--- src/rtl/lsu_pkg.sv ---
// Load/store unit shared definitions.
// Used by the store buffer and the load pipe: access-size encoding,
// the store buffer entry layout and the data-memory geometry.
package lsu_pkg;

    localparam int DMEM_WORDS = 1024;
    localparam int DMEM_IDX_W = $clog2(DMEM_WORDS);

    typedef enum logic [1:0] {
        BYTE = 2'd0,
        HALF = 2'd1,
        WORD = 2'd2
    } mem_size_t;

    typedef struct packed {
        logic [DMEM_IDX_W-1:0] widx;
        logic [31:0]           wdata;
        logic [3:0]            wstrb;
        logic [5:0]            rob_tag;
        logic                  exc;
    } store_entry_t;

endpackage

--- src/rtl/store_align.sv ---
// Store lane alignment.
// Replicates store data across the lanes of a 32-bit word, builds the byte
// strobe from the low address bits and flags misaligned or illegal accesses.
// Ports:
//   addr_lo_i  low two bits of the byte address
//   size_i     access size (BYTE/HALF/WORD; 3 is illegal)
//   data_i     raw store data from the register file
//   wdata_o    lane-replicated write data
//   wstrb_o    byte enables
//   exc_o      misaligned access or illegal size
module store_align
    import lsu_pkg::*;
(
    input  logic [1:0]  addr_lo_i,
    input  logic [1:0]  size_i,
    input  logic [31:0] data_i,
    output logic [31:0] wdata_o,
    output logic [3:0]  wstrb_o,
    output logic        exc_o
);

    always_comb begin
        wdata_o = data_i;
        wstrb_o = 4'b0000;
        exc_o   = 1'b0;
        case (size_i)
            BYTE: begin
                wdata_o = {4{data_i[7:0]}};
                wstrb_o = 4'b0001 << addr_lo_i;
            end
            HALF: begin
                wdata_o = {2{data_i[15:0]}};
                wstrb_o = 4'b0011 << {addr_lo_i[1], 1'b0};
                exc_o   = addr_lo_i[0];
            end
            WORD: begin
                wstrb_o = 4'b1111;
                exc_o   = |addr_lo_i;
            end
            default: begin
                exc_o = 1'b1;
            end
        endcase
    end

endmodule

--- src/rtl/store_buffer.sv ---
// Store buffer.
// Holds issued stores until the ROB commits them, then drains committed
// stores in program order to the data-memory write port. Also provides a
// word-granular address conflict probe for the load pipe.
// Ports:
//   clk, rst_n                         clock, synchronous active-low reset
//   valid_i/ready_o, rs1_val_i, imm_i,
//   rs2_val_i, size_i, rob_tag_i       store issue from the RS
//   done_valid_o/_rob_tag_o/_exc_o     registered completion report to ROB
//   commit_valid_i, commit_rob_tag_i   ROB commit of the oldest uncommitted store
//   commit_err_o                       registered bad-commit pulse
//   flush_i                            discard uncommitted entries
//   mem_we_o, mem_gnt_i, mem_addr_o,
//   mem_wdata_o, mem_wstrb_o           data-memory write port
//   ld_addr_i, ld_conflict_o           load conflict probe
//   empty_o                            no valid entries
module store_buffer
    import lsu_pkg::*;
#(
    parameter int DEPTH = 8
) (
    input  logic                  clk,
    input  logic                  rst_n,
    input  logic                  valid_i,
    output logic                  ready_o,
    input  logic [31:0]           rs1_val_i,
    input  logic [31:0]           imm_i,
    input  logic [31:0]           rs2_val_i,
    input  logic [1:0]            size_i,
    input  logic [5:0]            rob_tag_i,
    output logic                  done_valid_o,
    output logic [5:0]            done_rob_tag_o,
    output logic                  done_exc_o,
    input  logic                  commit_valid_i,
    input  logic [5:0]            commit_rob_tag_i,
    output logic                  commit_err_o,
    input  logic                  flush_i,
    output logic                  mem_we_o,
    input  logic                  mem_gnt_i,
    output logic [DMEM_IDX_W-1:0] mem_addr_o,
    output logic [31:0]           mem_wdata_o,
    output logic [3:0]            mem_wstrb_o,
    input  logic [31:0]           ld_addr_i,
    output logic                  ld_conflict_o,
    output logic                  empty_o
);

    localparam int IW = $clog2(DEPTH);
    localparam int PW = IW + 1;
    localparam logic [PW-1:0] DEPTH_P = PW'(DEPTH);

    // Pointers carry an extra wrap bit so full and empty are distinguishable.
    logic [PW-1:0] head_q, head_d;
    logic [PW-1:0] cmt_q,  cmt_d;
    logic [PW-1:0] tail_q, tail_d;
    logic          done_valid_q, done_valid_d;
    logic [5:0]    done_tag_q,   done_tag_d;
    logic          done_exc_q,   done_exc_d;
    logic          commit_err_q, commit_err_d;

    store_entry_t  entries_q [DEPTH];
    store_entry_t  entries_d [DEPTH];

    logic [PW-1:0] count;
    logic [31:0]   addr;
    logic [31:0]   al_wdata;
    logic [3:0]    al_wstrb;
    logic          al_exc;
    logic          accept;
    logic          commit_ok;
    logic          has_committed;
    store_entry_t  head_ent;
    logic          drain_adv;
    logic [IW-1:0] off;
    logic          conflict;
    logic          unused_addr_bits;

    assign addr  = rs1_val_i + imm_i;
    assign count = tail_q - head_q;

    store_align u_align (
        .addr_lo_i (addr[1:0]),
        .size_i    (size_i),
        .data_i    (rs2_val_i),
        .wdata_o   (al_wdata),
        .wstrb_o   (al_wstrb),
        .exc_o     (al_exc)
    );

    assign ready_o       = (count < DEPTH_P);
    assign empty_o       = (head_q == tail_q);
    // A store arriving together with a flush is discarded.
    assign accept        = valid_i && ready_o && !flush_i;
    assign commit_ok     = commit_valid_i && (cmt_q != tail_q)
                           && (entries_q[cmt_q[IW-1:0]].rob_tag == commit_rob_tag_i);
    assign has_committed = (head_q != cmt_q);
    assign head_ent      = entries_q[head_q[IW-1:0]];

    assign mem_we_o    = has_committed && !head_ent.exc;
    assign mem_addr_o  = head_ent.widx;
    assign mem_wdata_o = head_ent.wdata;
    assign mem_wstrb_o = head_ent.wstrb;
    // Faulting entries are retired from the head without touching memory.
    assign drain_adv   = has_committed && (head_ent.exc || mem_gnt_i);

    always_comb begin
        cmt_d = cmt_q;
        if (commit_ok) begin
            cmt_d = cmt_q + PW'(1);
        end
        tail_d = tail_q;
        if (flush_i) begin
            tail_d = cmt_d;
        end else if (accept) begin
            tail_d = tail_q + PW'(1);
        end
        head_d = head_q;
        if (drain_adv) begin
            head_d = head_q + PW'(1);
        end
        done_valid_d = accept;
        done_tag_d   = accept ? rob_tag_i : 6'd0;
        done_exc_d   = accept && al_exc;
        commit_err_d = commit_valid_i && !commit_ok;
    end

    always_comb begin
        entries_d = entries_q;
        if (accept) begin
            entries_d[tail_q[IW-1:0]].widx    = addr[DMEM_IDX_W+1:2];
            entries_d[tail_q[IW-1:0]].wdata   = al_wdata;
            entries_d[tail_q[IW-1:0]].wstrb   = al_wstrb;
            entries_d[tail_q[IW-1:0]].rob_tag = rob_tag_i;
            entries_d[tail_q[IW-1:0]].exc     = al_exc;
        end
    end

    // A slot is live when its distance from head is below the occupancy.
    always_comb begin
        conflict = 1'b0;
        off      = '0;
        for (int i = 0; i < DEPTH; i++) begin
            off = IW'(i) - head_q[IW-1:0];
            if (({1'b0, off} < count) && !entries_q[i].exc
                && (entries_q[i].widx == ld_addr_i[DMEM_IDX_W+1:2])) begin
                conflict = 1'b1;
            end
        end
    end
    assign ld_conflict_o = conflict;

    assign unused_addr_bits = ^{addr[31:DMEM_IDX_W+2], ld_addr_i[31:DMEM_IDX_W+2],
                                ld_addr_i[1:0]};

    always_ff @(posedge clk) begin
        if (!rst_n) begin
            head_q       <= '0;
            cmt_q        <= '0;
            tail_q       <= '0;
            done_valid_q <= 1'b0;
            done_tag_q   <= '0;
            done_exc_q   <= 1'b0;
            commit_err_q <= 1'b0;
        end else begin
            head_q       <= head_d;
            cmt_q        <= cmt_d;
            tail_q       <= tail_d;
            done_valid_q <= done_valid_d;
            done_tag_q   <= done_tag_d;
            done_exc_q   <= done_exc_d;
            commit_err_q <= commit_err_d;
        end
    end

    // Entry payload needs no reset; occupancy is tracked by the pointers.
    always_ff @(posedge clk) begin
        entries_q <= entries_d;
    end

    assign done_valid_o   = done_valid_q;
    assign done_rob_tag_o = done_tag_q;
    assign done_exc_o     = done_exc_q;
    assign commit_err_o   = commit_err_q;

endmodule
--- config.mk ---
export PLATFORM = ihp-sg13g2
export DESIGN_NAME = store_buffer
export DESIGN_NICKNAME = d
export VERILOG_FILES = /design/src/rtl/lsu_pkg.sv /design/src/rtl/store_align.sv /design/src/rtl/store_buffer.sv
export SDC_FILE = /design/constraint.sdc
export NUM_CORES = 1
export LEC_CHECK = 0
export BUFFER_PORTS_ARGS = -buffer_cell sg13g2_buf_2
export CORE_ASPECT_RATIO = 1.5
export CORE_UTILIZATION = 31
export DETAILED_ROUTE_END_ITERATION = 12
export PLACE_DENSITY = 0.45
export SETUP_SLACK_MARGIN = 0.5
export SLEW_MARGIN = 10
export SYNTH_ARGS = -nofsm -noshare
export SYNTH_HDL_FRONTEND = slang
export SYNTH_SLANG_ARGS = --single-unit
--- constraint.sdc ---
create_clock -name clk -period 1.77 [get_ports clk]
set_input_delay 0.177 -clock clk [delete_from_list [all_inputs] [get_ports clk]]
set_output_delay 0.177 -clock clk [all_outputs]
set_load 0.01 [all_outputs]
## Yosys cells after proc, flatten, opt, wreduce, memory -nomap -nowiden

Cells that the tools add are included.
Widths: inputs -> output; s select.

- Register bits: 445
- Bits in latches: 0
- Bits in writable memories: 0
- ROM bits: 0
- Input port bits: 148
- Output and inout bits: 59
- Memories kept: 0

- $add $sub $neg: 13
- $mul: 0
- Divide/modulo/power cells: 0
- $lt $le $gt $ge: 13
- Equal/unequal tests: 14
- Shifts and indexed selects: 2
- Muxes and demuxes: 35
- Bitwise operators: 3
- Reductions and logical operators: 41

Operators by type and width:

| cell | number |
|---|---|
| $bwmux 424 | 5 |
| $demux 53 s3 | 5 |
| $bmux 53 s3 | 2 |
| $mux 53 | 3 |
| $eq 10x10->1 | 8 |
| $pmux 32 s2 | 1 |
| $mux 43 | 1 |
| $lt 3x4->1 | 8 |
| $logic_and 1x1->1 | 25 |
| $mux 7 | 3 |
| $add 12x12->12 | 1 |
| $add 4x1->4 const B | 3 |
| $ge 4x4->1 const B | 3 |
| $mux 4 | 3 |
| $not 3->4 | 3 |
| $pmux 4 s3 | 1 |
| $sub 3x3->3 const A | 4 |
| $logic_not 1->1 | 11 |
| $mux 11 | 1 |
| $mux 1 | 9 |
| $ne 4x4->1 | 2 |
| $eq 6x6->1 | 1 |
| $sub 1x3->3 const A | 2 |
| $sub 2x3->3 const A | 2 |
| other kinds (14) | 14 |

## Depth between registers and ports, before layout

- Depth in word-level cells: 12
- Mapped depth: 15
- Mapped depth without buffers: 9

## Modules after synthesis

A second synthesis with hierarchy kept.

- Cell total of the unflattened synthesis: 1680
- Area, all modules: 42079.1 um^2

Modules (own cells, without submodules):

| module | instances | cells an instance | area each (um^2) | seq. area each (um^2) |
|---|---|---|---|---|
| store_buffer | 1 | 1602 | 41244.5 | 21800.0 |
| store_align | 1 | 78 | 834.6 | 0.0 |

## Worst setup path before layout

No wires, ideal clock.

- Path kind: in2reg
- Start: input rs1_val_i[0]
- End: register entries_q[104] (netlist bit)
- Library setup time: 123 ps
- Arrival: 1614 ps
- Slack: 33 ps
- Stages: 15
- Cell sequence: buf_8 -> and2_2 -> buf_8 -> a221oi_1 -> buf_4 -> o21ai_1 -> and4_1 -> buf_8 -> a22oi_1 -> buf_4 -> nor3_2 -> buf_8 -> nor3_1 -> nor4_2 -> nand2_2

- Word-level cells in the longest chain between the ends: 6

RTL lines:

| what | line | text |
|---|---|---|
| start: declaration | store_buffer.sv:26 | `input logic [31:0] rs1_val_i,` |
| $add 12x12->12 | store_buffer.sv:78 | `assign addr = rs1_val_i + imm_i;` |
| $bwmux 424 | store_buffer.sv:130 | `entries_d[tail_q[IW-1:0]].widx = addr[DMEM_IDX_W+1:2];` |
| $bwmux 424 | store_buffer.sv:131 | `entries_d[tail_q[IW-1:0]].wdata = al_wdata;` |
| $bwmux 424 | store_buffer.sv:132 | `entries_d[tail_q[IW-1:0]].wstrb = al_wstrb;` |
| $bwmux 424 | store_buffer.sv:133 | `entries_d[tail_q[IW-1:0]].rob_tag = rob_tag_i;` |
| $bwmux 424 | store_buffer.sv:134 | `entries_d[tail_q[IW-1:0]].exc = al_exc;` |
| end signal: assignment | store_buffer.sv:177 | `entries_q <= entries_d;` |
| end: declaration | store_buffer.sv:61 | `store_entry_t entries_q [DEPTH];` |

Every way passes these cells.
A chain may end at the register's enable or synchronous reset.

## Worst setup path after layout

- Start: register head_q[2]
- End: output ld_conflict_o

- Word-level cells in the longest chain between the ends: 12
- Elaborated cells on any way between the ends: 41
- Those cells by class: add/sub (9); order compare (8); mux (8); reduce/logical (16)

RTL lines:

| what | line | text |
|---|---|---|
| start: declaration | store_buffer.sv:53 | `logic [PW-1:0] head_q, head_d;` |
| start signal: assignment | store_buffer.sv:157 | `head_q <= '0;` |
| start signal: assignment | store_buffer.sv:165 | `head_q <= head_d;` |
| $sub 4x4->4 or $sub 1x3->3 (tied branches) | store_buffer.sv:79, store_buffer.sv:143 |  |
| $lt 3x4->1 | store_buffer.sv:144 | `if (({1'b0, off} < count) && !entries_q[i].exc` |
| $logic_and 1x1->1 | store_buffer.sv:144 |  |
| $logic_and 1x1->1 | store_buffer.sv:145 | `&& (entries_q[i].widx == ld_addr_i[DMEM_IDX_W+1:2])) begin` |
| $mux 1 (7 in series) | store_buffer.sv:144 |  |
| $mux 1 (*) | store_buffer.sv:144 |  |
| end: declaration | store_buffer.sv:44 | `output logic ld_conflict_o,` |

Mark *: on every way between the ends. The rest lies on a longest branch, timed or not.

==> impl_metrics.py <==
metrics = {
    "outcome": {
        "status": "finished, violations left",
        "violations": "negative setup slack",
    },
    "finish": {
        "regArea_mm2": 0.0218,
        "fill_cells": 7806,
        "mostFrequentLayoutCell": "tiehi",
        "diodes": 0,
        "drive_gt1_share_pct": 27.7,
        "multi_input_area_mm2": 0.0189,
        "final_nets": 3142,
        "area_growth_pct": 41.5,
        "layout_common_cells": "445 x tiehi, 437 x dfrbpq_1, 342 x o21ai_1",
        "fin_util_pct": 44.2,
    },
    "worst_setup_path": {
        "crit_path_end_kind": "primary output",
        "r2r_end": "entries_q[422]",
        "path_common_cell": "buf_16",
        "crit_start": "head_q[2]",
        "path_buf_inv": 5,
        "worstPathArrival_ps": 1670,
        "r2r.worst_path.cells": 15,
        "path_class": "flop to primary output",
        "max_stage_delay_ps": 200,
        "crit_slowest_cell": "dfrbpq_2",
        "rr_startpoint": "head_q[1]",
        "crit_path_max_fanout": 6,
        "worstPathCellList": "buf_8, buf_16, buf_16, nor2_2, a21oi_2, o21ai_1, a221oi_1, nor2_1, nor4_2, nand3_1, buf_1, buf_2",
        "r2r_slack_ps": -50,
        "crit_family": "simple AND/OR/NAND/NOR gates",
        "startpoint_type": "flop",
        "crit_required_ps": 1590,
    },
    "power_and_ir_drop": {
        "switchingPower_mw": 5.05,
        "clkPwrFrac_pct": 31.0,
        "power_density_mw_per_mm2": 454,
        "combPwrFrac_pct": 12.2,
        "internal-power_mw": 22.1,
        "ir_drop_v": 0.0118,
        "switching_share_pct": 18.6,
        "leakagePower_nw": 5240,
        "pwr-share-seq_pct": 56.8,
    },
    "floorplanning": {
        "pin_count": 207,
        "nWellTaps": 0,
        "initial_utilization_pct": 31.2,
        "dieArea_mm2": 0.164,
        "die_w_um": 336,
        "die_y_um": 487,
        "core_mm2": 0.135,
        "num_rows": 119,
    },
    "global_routing": {
        "grt_usage_pct": 7.81,
        "grt_max_degree": 9,
        "grt_pass1_vias": 18600,
        "grt_pass1_wl_um": 146000,
        "antenna_found_initial": 0,
        "grt_overflow": 0,
    },
    "routing": {
        "wl_um": 98400,
        "ant_nets": 0,
        "routed_via_density": 5.87,
        "drc": 0,
        "wl_per_cell_um": 32.9,
        "drt-initial-drc-count": 895,
        "dr.pass1.iters": 5,
        "vias": 17600,
    },
    "place": {
        "gp_congestion": 0.509,
        "numPortBuffers": 144,
        "dp_hpwl_um": 74500,
    },
    "logic_synthesis": {
        "ys_warn_count": 1,
        "synth_cell_types": 37,
        "syn_area_mm2": 0.0422,
        "syn_avg_cell_area_um2": 19.9,
        "synth_seq_cells": 445,
        "synthCells": 2120,
        "ys_seq_area_share_pct": 51.7,
    },
    "sta": {
        "fmax_ghz": 0.541,
        "finalMaxSlewViolations": 0,
        "holdWs_ps": 106,
        "worst_pin_slew_ps": 594,
        "rsz0062_at_grt": "true",
        "hold_violations": 0,
        "drv_fanout": 0,
        "layout_setup_ws_ps": -78.3,
        "finalSetupViolations": 19,
        "skew_ps": 19.1,
        "relSlewSlack_pct": 76.3,
        "min_period_ps": 1850,
        "period_share_pct": 104,
    },
    "clock_network": {
        "h-tree-depth": 3,
        "clk_pin_slew_ps": 20,
        "clock_latency_ps": 310,
        "cts_tree": "built",
        "cts.path.max_buffers": 3,
        "cts_sinks": 445,
        "cts_root_buffer": "buf_16",
        "cts_made_buffers": 65,
    },
    "hold_path": {
        "min_to": "done_exc_o",
        "worstHoldPathType": "input port to flop",
        "hp-start": "valid_i",
        "hold_depth": 3,
    },
    "job": {
        "max-cap-violations": 0,
    },
}
## worst max-delay path by stage
stage	to	slack [ps]	cells past startpoint
3_3_place_gp	entries_q[422]	-280	14
4_1_cts	ld_conflict_o	-100	12
6_report	ld_conflict_o	-80	12
5_1_grt	ld_conflict_o	-240	10
2_1_floorplan	entries_q[157]	60	15
3_5_place_dp	entries_q[422]	-270	14
## flip-flops by register name (all words and copies together), names as in the netlist
| register | count |
|---|---|
| done_rob_tag_o | 6 |
| done_valid_o | 1 |
| commit_err_o | 1 |
| head_q | 4 |
| tail_q | 4 |
| cmt_q | 4 |
| entries_q | 424 |
| done_exc_o | 1 |
## worst register-to-register path: cells and delay by family, from the launching register on
family,cells,stage delay [ps]
DFF,1,190
xor gates and xnor gates,1,100
and+or+nand+nor,6,630
AOI/OAI and AO/OA,2,180
buffers and inverters,6,580
## cell usage after synthesis
cell type	count	area, um2
nand2_1	348	2530
nand2_2	6	65.3
tiehi	1	7.26
o21ai_1	342	3100
a21oi_1	55	499
nor3_2	3	49.0
dfrbpq_1	445	21800
nand3_1	15	136
buf_8	14	330
nor2_1	59	428
or2_1	8	72.6
a21oi_2	1	14.5
inv_1	11	59.9
and3_1	2	25.4
inv_2	1	7.26
or3_1	1	12.7
mux2_1	174	3160
and4_1	3	43.5
nor2b_1	14	127
buf_2	52	472
a221oi_1	3	43.5
a21o_1	6	76.2
and2_1	19	172
nand2b_1	19	172
mux4_1	106	4040
nor4_2	8	174
buf_4	56	813
nand4_1	7	76.2
nor3_1	48	435
buf_16	1	45.4
nand3b_1	1	12.7
a22oi_1	17	184
nor4_1	21	229
xor2_1	90	1310
and2_2	1	10.9
xnor2_1	39	566
buf_1	123	893
## through the flow
| stage | worst slack [ps] | instances | power (mW) | TNS (ps) | instance area [um2] |
|---|---|---|---|---|---|
| floorplan | 59.5 | 2564 | 17.2 | 0 | 47400 |
| global placement | -281 | 2774 | 18.3 | -6800 | 47900 |
| detailed placement | -273 | 2774 | 18.4 | -6990 | 47900 |
| CTS | -101 | 2964 | 27.3 | -1260 | 59000 |
| global route | -236 | 2993 | 28.1 | -34540 | 59700 |
| finish | -78.3 | 2993 | 27.1 | -465 | 59700 |
## metal layers
layer | GRT usage, % | vias to the layer above | wire (um) | part of all wire [%]
Metal5 | 0 | - | 51 | 0.052
Metal4 | 0.0717 | 4 | 1570 | 1.6
Metal3 | 11.6 | 243 | 39800 | 41
Metal2 | 20.4 | 8146 | 56900 | 58
Metal1 | - | 9164 | - | -
## cell families after synthesis
group	Yosys count	synth area share, %
simple gates	583	11.3
flops	445	51.7
compound gates	424	9.29
mux	280	17.1
buf+inv	258	6.21
xor+xnor	129	4.44
other cells	1	0.0172
## what timing repair did
item                                    in CTS  in global routing
setup buffers                              116                 28
endpoints found under the setup margin     495                494
gates cloned                                 0                  0
gates resized for setup                    746                 50
hold endpoints to repair                     8                  1
hold buffers                                 8                  1
pin swaps                                   76                 33
## final cells by class
| cell class | instances | share of cell area, % |
|---|---|---|
| inverters | 12 | 0.143 |
| multi-input cells | 1416 | 31.6 |
| repair buffers | 609 | 21.3 |
| clock buffers | 66 | 4.98 |
| flip-flops and latches | 445 | 36.5 |
| tie cells | 445 | 5.41 |
## power by group through the flow
stage	clock network, mW	registers, mW	logic, mW
6_report	8.41	15.4	3.30
5_1_grt	8.92	15.5	3.64
4_1_cts	8.56	15.4	3.33
3_5_place_dp	0	15.5	2.88
3_3_place_gp	0	15.5	2.86
2_1_floorplan	0	15.3	1.91
Note: power is estimated with default switching activity, not from simulation.
